### src/rtl/config_pkg.sv
// rtl/config_pkg.sv - system-wide clock and UART link configuration
package config_pkg;

    localparam int UartClkHz    = 100_000_000;
    localparam int UartBaud     = 115_200;
    localparam int UartBaudDiv  = UartClkHz / UartBaud;
    localparam int UartDataBits = 8;

endpackage : config_pkg

### src/rtl/uart_pkg.sv
// rtl/uart_pkg.sv - shared UART types
package uart_pkg;

    typedef enum logic [1:0] {
        IDLE  = 2'd0,
        START = 2'd1,
        DATA  = 2'd2,
        STOP  = 2'd3
    } uart_tx_state_t;

endpackage : uart_pkg

### src/rtl/uart_tx_if.sv
// rtl/uart_tx_if.sv - FIFO read-side handshake between a byte FIFO and the transmitter
interface uart_tx_if;

    logic [7:0] fifo_data;
    logic       fifo_empty;
    logic       ack;

    modport master (
        output fifo_data,
        output fifo_empty,
        input  ack
    );

    modport slave (
        input  fifo_data,
        input  fifo_empty,
        output ack
    );

endinterface : uart_tx_if

### src/rtl/uart_baud_gen.sv
// rtl/uart_baud_gen.sv - free-running bit-period counter, tick on the last cycle of each bit
module uart_baud_gen #(
    parameter int BaudDiv = 4
) (
    input  logic clk_i,
    input  logic reset_i,
    input  logic clear_i,
    output logic tick_o
);

    localparam int CntW = (BaudDiv > 2) ? $clog2(BaudDiv) : 1;
    localparam logic [CntW-1:0] CntLast = CntW'(BaudDiv - 1);

    logic [CntW-1:0] cnt_q;
    logic [CntW-1:0] cnt_d;

    assign tick_o = (cnt_q == CntLast);

    always_comb begin
        cnt_d = cnt_q + CntW'(1);
        if (clear_i || tick_o) begin
            cnt_d = '0;
        end
    end

    always_ff @(posedge clk_i) begin
        if (reset_i) begin
            cnt_q <= '0;
        end else begin
            cnt_q <= cnt_d;
        end
    end

endmodule : uart_baud_gen

### src/rtl/uart_tx.sv
// rtl/uart_tx.sv - 8N1 serial transmitter popping one byte per frame from a FIFO head
module uart_tx
    import config_pkg::*;
    import uart_pkg::*;
#(
    parameter int BaudDiv = UartBaudDiv
) (
    input  logic     clk_i,
    input  logic     reset_i,
    uart_tx_if.slave fifo_if,
    output logic     tx_o,
    output logic     busy_o
);

    localparam int BitIdxW = $clog2(UartDataBits);
    localparam logic [BitIdxW-1:0] LastBit = BitIdxW'(UartDataBits - 1);

    if (BaudDiv < 2) begin : g_bad_baud_div
        $error("uart_tx: BaudDiv must be at least 2");
    end

    uart_tx_state_t           state_q, state_d;
    logic [UartDataBits-1:0]  shift_q, shift_d;
    logic [BitIdxW-1:0]       bit_idx_q, bit_idx_d;
    logic                     tx_q, tx_d;
    logic                     busy_q, busy_d;
    logic                     ack_q, ack_d;
    logic                     baud_clear;
    logic                     baud_tick;

    // Held clear while idle so the start bit gets a full period from the sampling edge.
    uart_baud_gen #(
        .BaudDiv (BaudDiv)
    ) u_baud_gen (
        .clk_i   (clk_i),
        .reset_i (reset_i),
        .clear_i (baud_clear),
        .tick_o  (baud_tick)
    );

    always_comb begin
        state_d    = state_q;
        shift_d    = shift_q;
        bit_idx_d  = bit_idx_q;
        tx_d       = tx_q;
        busy_d     = busy_q;
        ack_d      = 1'b0;
        baud_clear = 1'b0;

        unique case (state_q)
            IDLE: begin
                baud_clear = 1'b1;
                tx_d       = 1'b1;
                busy_d     = 1'b0;
                if (!fifo_if.fifo_empty) begin
                    shift_d = fifo_if.fifo_data;
                    ack_d   = 1'b1;
                    tx_d    = 1'b0;
                    busy_d  = 1'b1;
                    state_d = START;
                end
            end
            START: begin
                if (baud_tick) begin
                    state_d   = DATA;
                    bit_idx_d = '0;
                    tx_d      = shift_q[0];
                end
            end
            DATA: begin
                if (baud_tick) begin
                    if (bit_idx_q == LastBit) begin
                        state_d = STOP;
                        tx_d    = 1'b1;
                    end else begin
                        shift_d   = shift_q >> 1;
                        bit_idx_d = bit_idx_q + BitIdxW'(1);
                        tx_d      = shift_q[1];
                    end
                end
            end
            STOP: begin
                if (baud_tick) begin
                    state_d = IDLE;
                    busy_d  = 1'b0;
                end
            end
            default: begin
                state_d = IDLE;
            end
        endcase
    end

    always_ff @(posedge clk_i) begin
        if (reset_i) begin
            state_q   <= IDLE;
            shift_q   <= '0;
            bit_idx_q <= '0;
            tx_q      <= 1'b1;
            busy_q    <= 1'b0;
            ack_q     <= 1'b0;
        end else begin
            state_q   <= state_d;
            shift_q   <= shift_d;
            bit_idx_q <= bit_idx_d;
            tx_q      <= tx_d;
            busy_q    <= busy_d;
            ack_q     <= ack_d;
        end
    end

    assign tx_o        = tx_q;
    assign busy_o      = busy_q;
    assign fifo_if.ack = ack_q;

endmodule : uart_tx
### src/flat_wrapper.sv
// flat-port wrapper written by rule: the top's interface ports become plain ports
module uart_tx_flat import config_pkg::*; import uart_pkg::*;
#(
    parameter int BaudDiv = UartBaudDiv
)
  (clk_i, reset_i, tx_o, busy_o, fifo_if_fifo_data, fifo_if_fifo_empty, fifo_if_ack);
  uart_tx_if fifo_if_i ();
  input  logic clk_i;
  input  logic reset_i;
  output logic tx_o;
  output logic busy_o;
  input wire logic [$bits(fifo_if_i.fifo_data)-1:0] fifo_if_fifo_data;
  input wire logic [$bits(fifo_if_i.fifo_empty)-1:0] fifo_if_fifo_empty;
  output wire logic [$bits(fifo_if_i.ack)-1:0] fifo_if_ack;
  assign fifo_if_i.fifo_data = fifo_if_fifo_data;
  assign fifo_if_i.fifo_empty = fifo_if_fifo_empty;
  assign fifo_if_ack = fifo_if_i.ack;
  uart_tx #(.BaudDiv(BaudDiv)) u_core (.clk_i(clk_i), .reset_i(reset_i), .fifo_if(fifo_if_i), .tx_o(tx_o), .busy_o(busy_o));
endmodule
### config.mk
export PLATFORM = ihp-sg13g2
export DESIGN_NAME = uart_tx_flat
export DESIGN_NICKNAME = d
export VERILOG_FILES = /design/src/rtl/config_pkg.sv /design/src/rtl/uart_pkg.sv /design/src/rtl/uart_tx_if.sv /design/src/rtl/uart_baud_gen.sv /design/src/rtl/uart_tx.sv /design/src/flat_wrapper.sv
export SDC_FILE = /design/constraint.sdc
export NUM_CORES = 1
export LEC_CHECK = 0
export BUFFER_PORTS_ARGS = -buffer_cell sg13g2_buf_2
export CAP_MARGIN = 40
export CORE_MARGIN = 20
export CORE_UTILIZATION = 63
export DETAILED_ROUTE_END_ITERATION = 10
export PLACE_DENSITY_LB_ADDON = 0.1
export SYNTH_ARGS = -nofsm -noshare
export SYNTH_HDL_FRONTEND = slang
export SYNTH_HIERARCHICAL = 1
export SYNTH_SLANG_ARGS = --single-unit
### constraint.sdc
create_clock -name clk_i -period 2 [get_ports clk_i]
set_input_delay 0.1 -clock clk_i [delete_from_list [all_inputs] [get_ports clk_i]]
set_output_delay 0.1 -clock clk_i [all_outputs]
set_load 0.05 [all_outputs]
* Yosys cells after proc, flatten, opt, wreduce, memory -nomap -nowiden *
Cells that the tools add are included.

operators by class
  add/sub/neg operators = 2
  eq/ne operators = 11
  multiplexer cells = 23
  bitwise logic cells = 1
  reduce and logical (&&, ||, !) cells = 13

operator list
  operator                                                               count
  8-bit two-way mux                                                      3
  8-bit case mux with 2 select lines                                     1
  10-bit by 1-bit adder with 10-bit output, second input constant        1
  10-bit equality test, second input constant                            1
  2-bit two-way mux                                                      5
  2-bit != test, second input constant                                   5
  3-bit two-way mux                                                      3
  2-bit case mux with 4 select lines                                     1
  4-bit AND reduction                                                    2
  1-bit two-way mux                                                      7
  3-bit case mux with 2 select lines                                     1
  2-bit nonzero test                                                     3
  5-bit AND reduction                                                    1
  2-bit equality test, second input constant                             2
  2-bit OR reduction                                                     2
  3-bit by 1-bit adder with 3-bit output, second input constant          1
  3-bit equality test, second input constant                             1
  1-bit case mux with 3 select lines                                     1
  3-bit AND reduction                                                    1
  3-bit nonzero test                                                     1
  2-bit by 1-bit equality test with 1-bit output, second input constant  1
  2-bit zero test                                                        1
  2-bit by 1-bit != test with 1-bit output, second input constant        1
  1-bit case mux with 2 select lines                                     1
  3 further kinds                                                        3

word-level totals
  flip-flop bits (word level) = 26
  bits of input ports = 11
  output and inout bits = 3
  word-level logic and storage cells = 57

* Depth between registers and ports, before layout *
Gate-level depths: netlist of run 1.

  word-level depth = 4
  mapped depth = 7
  gate-level depth less buffers = 6

* By module *
The synthesis of run 1 kept the hierarchy.

by module, submodules not included
  module         instances  cells an instance  area each (µm²)  sequential area each (µm²)
  uart_tx        1          102                1594.8           783.8
  uart_baud_gen  1          56                 974.3            489.9

* Least setup slack after synthesis of run 1 *
Ideal clock, no wire load.

  path type = register to register
  start = reg u_core.u_baud_gen.cnt_q[1]
  end = reg u_core.shift_q[0]
  setup time = 0.138 ns
  arrival = 1.198 ns
  required time = 1.862 ns
  path slack = 0.664 ns
  stages on the path, launching flop included = 8
  buffers on the path = 1
  clock period less this slack = 1.336 ns
  cell sequence = dfrbpq_1 -> nand4_1 -> nor4_2 -> inv_1 -> a221oi_1 -> buf_2 -> nand2_2 -> a221oi_1

between the ends
  longest elaborated chain between the ends = 3

RTL lines
  element                               RTL line             source
  from (decl)                           uart_baud_gen.sv:14  logic [CntW-1:0] cnt_q;
  from (signal assigned)                uart_baud_gen.sv:30  cnt_q <= cnt_d;
  10-bit equality test                  uart_baud_gen.sv:17  assign tick_o = (cnt_q == CntLast);
  via u_core.baud_tick                  uart_tx.sv:29        logic baud_tick;
  2-bit != test (no source line)        n/a
  4-bit AND reduction (no source line)  n/a
  to (signal assigned)                  uart_tx.sv:104       shift_q <= shift_d;
  to (decl)                             uart_tx.sv:23        logic [UartDataBits-1:0] shift_q, shift_d;

The timed path passes the listed nets, and every way through them passes these cells.
A chain may end at the register's enable or synchronous reset.

* Final worst setup path of run 1 *
  start = reg u_core.u_baud_gen.cnt_q[0]
  end = reg u_core.shift_q[5]

Same word-level chain as after synthesis.

==> results of run 1 <==
-- state kept, by name, summed over array words and instances (netlist names) --
register and flops:
u_core/tx_o 1, u_core/fifo_if.ack 1, u_core/bit_idx_q 3, u_core/busy_o 1, u_core/u_baud_gen/cnt_q 10, u_core/shift_q 8
u_core/state_q 2
-- kinds of logic after synthesis --
logic type,synth area share [%]
simple gates,22.8
compound gates,18.0
flops,49.6
buf+inv,6.21
xor+xnor,2.82
other cells,0.565
-- how the worst min path moves through the flow --
| stage | startpoint | endpoint | depth (start not counted) |
|---|---|---|---|
| 5_1_grt | reset_i | u_core/state_q[0] | 2 |
| 4_1_cts | reset_i | u_core/state_q[0] | 2 |
| 2_1_floorplan | reset_i | u_core/bit_idx_q[0] | 1 |
| 6_report | reset_i | u_core/state_q[0] | 2 |
| 3_3_place_gp | u_core/shift_q[1] | u_core/shift_q[1] | 2 |
| 3_5_place_dp | u_core/shift_q[1] | u_core/shift_q[1] | 2 |
-- metal layers --
metal | track usage [%] | vias to the layer above | wire (µm)
Metal5 | 0 | - | 0
Metal4 | 0 | 0 | 132
Metal3 | 8.98 | 28 | 1890
Metal2 | 14.2 | 553 | 2110
Metal1 | - | 640 | -
-- per-stage QoR --
stage	hold WS, ns	instances
global route	0.0799	200
finish	0.0913	200
global placement	0.292	193
floorplan	0.161	182
CTS	0.0758	200
detailed placement	0.294	193
-- cell type report --
class                           count  share of cell area [%]
Sequential cell                    26                    44.2
Inverter                           12                    2.27
Tie cell                           26                    6.55
Clock inverter                      2                   0.378
Timing Repair Buffer               21                    6.11
Multi-Input combinational cell    108                    38.9
Clock buffer                        5                    1.57
-- power groups by stage --
stage	sequential, W	combinational, W	clock (W)
floorplan	0.000740	0.0000360	0
global placement	0.000736	0.0000586	0
detailed placement	0.000736	0.0000598	0
CTS	0.000721	0.0000601	0.000161
global route	0.000720	0.0000681	0.000177
finish	0.000722	0.0000612	0.000155
-- Yosys cell counts, types with 2 or more instances --
cell type,n
and4_1,2
nand4_1,4
nor3_1,7
or3_1,3
a221oi_1,13
buf_2,3
xnor2_1,2
and2_1,4
tiehi,2
nor2_1,10
a21oi_1,4
nor2b_1,2
nor4_1,3
nand3_1,6
nand2_1,8
xor2_1,3
inv_1,12
nand3b_1,2
buf_1,6
o21ai_1,18
or2_1,5
a21o_1,5
nand2b_1,4
dfrbpq_1,26
==> results_dict.tcl, run 1 <==
set metrics [dict create \
    status "complete, no violations" \
    grt_use_total_pct 5.63 \
    clock_skew_ns 0.0135 \
    start_kind "register" \
    num-fill-cells 187 \
    diodes 0 \
    die_h_um 104 \
    critPathMaxFanout 8 \
    vias 1221 \
    place_area_um2 2830 \
    reg2reg_slack_ns 0.39 \
    antenna_found_initial 0 \
    setup_viol 0 \
    drv_fanout 0 \
    drv_cap 0 \
    rr_startpoint "u_core/u_baud_gen/cnt_q[0]" \
    multi_input_area_um2 1120 \
    drt_pass1_iterations 4 \
    seqPwrFrac_pct 76.9 \
    fin_area_um2 2880 \
    worstSetupPathDepth 6 \
    cts_resized 0 \
    grt_max_degree 9 \
    fin_nets 211 \
    worstPathArrival_ns 1.66 \
    cp_slowest_stage_delay_ns 0.33 \
    synth.yosys.seq_area_share_pct 49.6 \
    numCtsBuffers 5 \
    yosys.area.top_type_share_pct 49.6 \
    final_hold_viol_count 0 \
    cts_hold_buf 0 \
    syn2layout_area_growth_pct 12.1 \
    seq_area_um2 1270 \
    row_count 16 \
    die_x_um 104 \
    cts_setup_buffers 0 \
    timing.setup.tns_ns 0 \
    root_buffer "buf_2" \
    cp.required_ns 2.06 \
    worstSetupPathType "reg -> reg" \
    swShare_pct 15.6 \
    fin_crit_ns 1.61 \
    slew-limit-headroom_pct 84.3 \
    crit_family "simple AND/OR/NAND/NOR gates" \
    grt_pass1_wl_mm 6.85 \
    post-place-ws_ns 0.469 \
    final_cell_mix "dfrbpq_1, tiehi, buf_2, o21ai_1, inv_1" \
    synth_top_cell_by_area "dfrbpq_1" \
    ir_drop_mv 2.30 \
    crit_top_cell "a221oi_1" \
    coreArea_um2 3830 \
    numClockSinks 26 \
    critPathLaunch "u_core/u_baud_gen/cnt_q[0]" \
    r2r_end "u_core/shift_q[5]" \
    final_antenna_net_count 0 \
    synth_ff_type "dfrbpq_1" \
    reg2reg_depth 6 \
    fin_ws_ns 0.392 \
    initial_core_util_pct 67.0 \
    die-area_um2 10800 \
    grt_pass1_vias 1197 \
    synth_cells 158 \
    rsz0062_at_grt "no" \
    path_clk_slew_ns 0.08 \
    switchingPower_w 0.000147 \
    io_buffer_count 13 \
    ys_warn_count 5 \
    clockBufferDepth 2 \
    pwr-share-comb_pct 6.5 \
    wirelength_mm 4.13 \
    drt_iter0_drc 81 \
    grt-ovfl-total 0 \
    layout-drive-gt1-share_pct 10.0 \
    maxSlewViolCount 0 \
    clkPwrFrac_pct 16.5 \
    vias_per_cell 6.11 \
    post_drt_wl_per_cell_um 20.7 \
    leakage_nw 69.1 \
    worstPathCellList "nand4_1 -> nor4_2 -> inv_1 -> a221oi_1 -> nand2_2 -> a221oi_1" \
    crit_buf_inv 1 \
    clock_latency_ns 0.21 \
    p_per_area_nw_per_um2 326 \
    internal-power_w 0.000791 \
    place_congestion 0.519 \
    clock.fmax_mhz 622 \
    htree_num_levels 2 \
    hp-class "in -> reg" \
    fin_crit_sh_pct 80.4 \
    endpoint_kind "register" \
    finalPower_w 0.000938 \
    drcViolationCount 0 \
    final_core_util_pct 75.2 \
    taps 0 \
    synth_seq_cells 26 \
    tritoncts "done" \
    dp_hpwl_mm 3.22 \
    syn_area_um2 2570 \
    yosys.cell_types.count 28 \
    num_io_pins 14 \
    synth.area.top_cells "dfrbpq_1, a221oi_1, o21ai_1" \
    tightest_slew_ns 0.394 \
    syn_area_per_cell_um2 16.3 \
    crit_path_top_delay_cell "nor4_2" \
    crit_path_end "u_core/shift_q[5]" \
]
Note: power is estimated with default switching activity, not from simulation.
==> inputs of run 2 (changes only) <==
--- a/config.mk
+++ b/config.mk
@@ -8,7 +8,7 @@
 export BUFFER_PORTS_ARGS = -buffer_cell sg13g2_buf_2
 export CAP_MARGIN = 40
 export CORE_MARGIN = 20
-export CORE_UTILIZATION = 63
+export CORE_UTILIZATION = 52
 export DETAILED_ROUTE_END_ITERATION = 10
 export PLACE_DENSITY_LB_ADDON = 0.1
 export SYNTH_ARGS = -nofsm -noshare
==> constraint.sdc (replaced) <==
create_clock -name clk_i -period 1.45 [get_ports clk_i]
set_input_delay 0.0725 -clock clk_i [delete_from_list [all_inputs] [get_ports clk_i]]
set_output_delay 0.0725 -clock clk_i [all_outputs]
set_load 0.05 [all_outputs]
==> results_dict.tcl, run 2 (synthesis results as in run 1) <==
set metrics [dict create \
    diodes 0 \
    drcViolationCount 0 \
    reg.largest.list "u_core/u_baud_gen/cnt_q: 10 flops, u_core/shift_q: 8 flops, u_core/bit_idx_q: 3 flops" \
    leakage_nw 105 \
    cp.required_ns 1.53 \
    root_buffer "buf_4" \
    critPathMaxFanout 7 \
    clock_skew_ns 0.00731 \
    final_cell_mix "tiehi, dfrbpq_1, o21ai_1" \
    wl_metal4_um 123 \
    clockBufferDepth 2 \
    worstPathCellList "nand4_1 -> nor4_2 -> buf_2 -> buf_2 -> nand2b_1 -> or3_1 -> a22oi_1 -> o21ai_1" \
    clock_latency_ns 0.20 \
    post_drt_wl_per_cell_um 21.2 \
    path_clk_slew_ns 0.05 \
    fin_ws_ns 0.0920 \
    worstSetupPathType "reg -> reg" \
    drv_cap 0 \
    cts_hold_buf 0 \
    timing.setup.tns_ns 0 \
    antenna_found_initial 0 \
    largest_register_ffs 10 \
    crit_buf_inv 2 \
    setup_viol 0 \
    vias 1251 \
    status "complete, no violations" \
    numClockSinks 26 \
    fin_crit_ns 1.36 \
    wl_metal2_mm 2.38 \
    vias_per_cell 5.99 \
    htree_num_levels 2 \
    place_congestion 0.477 \
    layout-drive-gt1-share_pct 11.0 \
    final_hold_viol_count 0 \
    dp_hpwl_mm 3.44 \
    crit_top_cell "buf_2" \
    cp_slowest_stage_delay_ns 0.19 \
    tritoncts "done" \
    coreArea_um2 4500 \
    clock.fmax_mhz 736 \
    wirelength_mm 4.43 \
    rsz0062_at_grt "no" \
    syn2layout_area_growth_pct 16.0 \
    mostFrequentLayoutCell "tiehi" \
    regMostFlops "u_core/u_baud_gen/cnt_q" \
    p_per_area_nw_per_um2 463 \
    row_count 17 \
    initial_core_util_pct 57.1 \
    crit_family "simple AND/OR/NAND/NOR gates" \
    tightest_slew_ns 0.328 \
    die_h_um 110 \
    routed-wl-metal3_mm 1.93 \
    ir_drop_mv 2.31 \
    drt_pass1_iterations 4 \
    hp-class "in -> reg" \
    taps 0 \
    post-place-ws_ns 0.0611 \
    maxSlewViolCount 0 \
    fin_crit_sh_pct 93.7 \
    num_io_pins 14 \
    start_kind "register" \
    drv_fanout 0 \
    grt_use_total_pct 5.35 \
    drt_iter0_drc 71 \
    grt_max_degree 9 \
    io_buffer_count 13 \
    die_x_um 110 \
    worstPathArrival_ns 1.44 \
    grt_pass1_vias 1271 \
    numCtsBuffers 5 \
    endpoint_kind "register" \
    fin_nets 220 \
    final_core_util_pct 66.2 \
    slew-limit-headroom_pct 86.9 \
    final_antenna_net_count 0 \
    crit_path_top_delay_cell "dfrbpq_1" \
    grt_pass1_wl_mm 7.29 \
    die-area_um2 12200 \
    grt-ovfl-total 0 \
]
## run 2: cell types whose count changed in the layout (fill, tap and decap cells not counted), sizes merged
cell	change
buf	+9
## run 2: metrics by stage
step                cells  hold slack [ns]  instance area (µm²)  total power, W
floorplan             182            0.133                 2740         0.00107
global placement      202            0.238                 2890         0.00110
detailed placement    202            0.242                 2890         0.00110
CTS                   209           0.0369                 2970         0.00139
global route          209           0.0362                 2980         0.00142
finish                209           0.0327                 2980         0.00138
## run 2: where the power goes
group	switching, W	internal, W
clock network	0.000159	0.000132
registers	0.00000726	0.000993
logic	0.0000561	0.0000320
## run 2: what timing repair did
action                                  CTS  global route
endpoints found under the hold margin     0             0
endpoints found under the setup margin    0             1
resized for setup                         0             3
setup buffers                             0             0
## run 2: layout make-up
cell class	instances	area [µm²]
Sequential cell	26	1280
Timing Repair Buffer	30	245
Multi-Input combinational cell	108	1120
Clock buffer	5	72.6
Inverter	12	65.3
Tie cell	26	189
Clock inverter	2	10.9
Fill cell	242	1520
## run 2: worst paths after layout
kind	from	end	slack, ns	cells after the start
setup / recovery	u_core/u_baud_gen/cnt_q[1]	u_core/tx_o	0.09	8
hold / removal	reset_i	u_core/fifo_if.ack	0.03	2
setup reg to reg	u_core/u_baud_gen/cnt_q[1]	u_core/tx_o	0.09	8
hold reg to reg	u_core/shift_q[1]	u_core/shift_q[1]	0.31	2
## run 2: metal layers
metal	global-route usage, %	share of wire (%)	vias to the layer above
Metal1	-	-	660
Metal2	13.8	54	554
Metal3	8.33	44	37
Metal4	0	2.8	0
Metal5	0	0	-
==> inputs of run 3 (changes only) <==
--- a/config.mk
+++ b/config.mk
@@ -5,12 +5,13 @@
 export SDC_FILE = /design/constraint.sdc
 export NUM_CORES = 1
 export LEC_CHECK = 0
+export ABC_CLOCK_PERIOD_IN_PS = 1450
 export BUFFER_PORTS_ARGS = -buffer_cell sg13g2_buf_2
 export CAP_MARGIN = 40
 export CORE_MARGIN = 20
 export CORE_UTILIZATION = 52
 export DETAILED_ROUTE_END_ITERATION = 10
-export PLACE_DENSITY_LB_ADDON = 0.1
+export PLACE_DENSITY = 0.76
 export SYNTH_ARGS = -nofsm -noshare
 export SYNTH_HDL_FRONTEND = slang
 export SYNTH_HIERARCHICAL = 1
==> results_dict.tcl, run 3 (synthesis results as in run 1) <==
set metrics [dict create \
    status "complete, no violations" \
    critPathMaxFanout 8 \
    final_hold_viol_count 0 \
    io_buffer_count 13 \
    largest_register_ffs 10 \
    tightest_slew_ns 0.267 \
    slew-limit-headroom_pct 89.4 \
    vias_per_cell 6.01 \
    place_congestion 0.477 \
    die_x_um 110 \
    numCtsBuffers 5 \
    drcViolationCount 0 \
    rr_startpoint "u_core/u_baud_gen/cnt_q[1]" \
    setup_viol 0 \
    final_antenna_net_count 0 \
    die-area_um2 12200 \
    initial_core_util_pct 57.1 \
    vias 1227 \
    final_core_util_pct 65.4 \
    numClockSinks 26 \
    regMostFlops "u_core/u_baud_gen/cnt_q" \
    leakage_nw 106 \
    clockBufferDepth 2 \
    endpoint_kind "register" \
    fin_crit_ns 1.34 \
    grt_pass1_wl_mm 7.06 \
    drt_pass1_iterations 4 \
    drv_cap 0 \
    grt_max_degree 9 \
    dp.cells 197 \
    post-place-ws_ns -0.0143 \
    root_buffer "buf_4" \
    cts_setup_buffers 0 \
    holdPathEnd "u_core/state_q[1]" \
    worstSetupPathType "reg -> reg" \
    tritoncts "done" \
    p_per_area_nw_per_um2 464 \
    htree_num_levels 2 \
    num_io_pins 14 \
    reg2reg_slack_ns 0.11 \
    path_clk_slew_ns 0.05 \
    grt_pass1_vias 1276 \
    cts_hold_buf 0 \
    start_kind "register" \
    hold_depth 2 \
    grt_use_total_pct 5.06 \
    drv_fanout 0 \
    post_drt_wl_per_cell_um 20.7 \
    syn2layout_area_growth_pct 14.7 \
    dp_hpwl_mm 3.33 \
    mostFrequentLayoutCell "tiehi" \
    antenna_found_initial 0 \
    clock_skew_ns 0.00304 \
    worstPathArrival_ns 1.39 \
    drt_iter0_drc 75 \
    taps 0 \
    clock.fmax_mhz 745 \
    grt-ovfl-total 0 \
    reg.largest.list "u_core/u_baud_gen/cnt_q: 10 flops, u_core/shift_q: 8 flops, u_core/bit_idx_q: 3 flops" \
    cp.required_ns 1.50 \
    fin_crit_sh_pct 92.5 \
    hp-class "in -> reg" \
    reg2reg_depth 6 \
    diodes 0 \
    rsz0062_at_grt "no" \
    layout-drive-gt1-share_pct 12.3 \
    r2r_end "u_core/bit_idx_q[1]" \
    final_cell_mix "tiehi, dfrbpq_1, o21ai_1" \
    fin_nets 215 \
    clock_latency_ns 0.19 \
    ir_drop_mv 1.96 \
    die_h_um 110 \
    hold_start "reset_i" \
    maxSlewViolCount 0 \
    wirelength_mm 4.22 \
    coreArea_um2 4500 \
    fin_cells 204 \
    fin_ws_ns 0.108 \
    row_count 17 \
]
run 3: cell types whose count changed in the layout (fill, tap and decap cells not counted):
cell and change:
buf_2 +1, buf_1 -6, dfrbpq_1 -1, dfrbpq_2 +1
run 3: layout make-up:
| class | count | area [µm²] |
|---|---|---|
| Timing Repair Buffer | 25 | 210 |
| Fill cell | 242 | 1560 |
| Multi-Input combinational cell | 108 | 1120 |
| Clock inverter | 2 | 10.9 |
| Sequential cell | 26 | 1280 |
| Inverter | 12 | 65.3 |
| Clock buffer | 5 | 72.6 |
| Tie cell | 26 | 189 |
run 3: worst max-delay path, cell delays in order (launching register included):
cell	delay [ns]
dfrbpq_1	0.24
nand4_1	0.16
nor4_2	0.16
buf_2	0.15
buf_2	0.14
nand4_1	0.17
a221oi_1	0.18
run 3: power breakdown:
group	switching [W]	internal, W	total [W]
combinational	0.0000541	0.0000318	0.0000859
sequential	0.00000776	0.000994	0.00100
clock	0.000148	0.000132	0.000280
run 3: what timing repair did:
item / 4_1_cts / 5_1_grt
setup endpoints to repair: 1 / 9
resized for setup: 1 / 2
pin swaps: 0 / 5
run 3: how the worst max path moves through the flow:
stage / start / end / slack [ns] / cells past startpoint
after floorplan: u_core/u_baud_gen/cnt_q[1] / u_core/shift_q[0] / 0.11 / 7
after global placement: u_core/u_baud_gen/cnt_q[6] / u_core/shift_q[0] / 0.10 / 6
after detailed placement: u_core/u_baud_gen/cnt_q[1] / u_core/bit_idx_q[1] / -0.01 / 6
after CTS: u_core/u_baud_gen/cnt_q[1] / u_core/bit_idx_q[1] / 0.006 / 6
after global routing: u_core/u_baud_gen/cnt_q[1] / u_core/shift_q[0] / 0.0009 / 6
final: u_core/u_baud_gen/cnt_q[1] / u_core/bit_idx_q[1] / 0.11 / 6
run 3: per-layer routing:
| layer | vias up | routed length (µm) | global-route usage [%] |
|---|---|---|---|
| Metal5 | - | 0 | 0 |
| Metal4 | 0 | 160 | 0.157 |
| Metal3 | 42 | 1770 | 7.86 |
| Metal2 | 536 | 2290 | 12.9 |
| Metal1 | 649 | - | - |
run 3: per-stage QoR:
stage,hold WS (ns),power (W),setup TNS (ns),area (µm²)
floorplan,0.133,0.00107,0,2740
global placement,0.261,0.00110,0,2860
detailed placement,0.269,0.00110,-0.0143,2860
CTS,0.0618,0.00138,0,2940
global route,0.0603,0.00141,0,2950
finish,0.0603,0.00137,0,2950
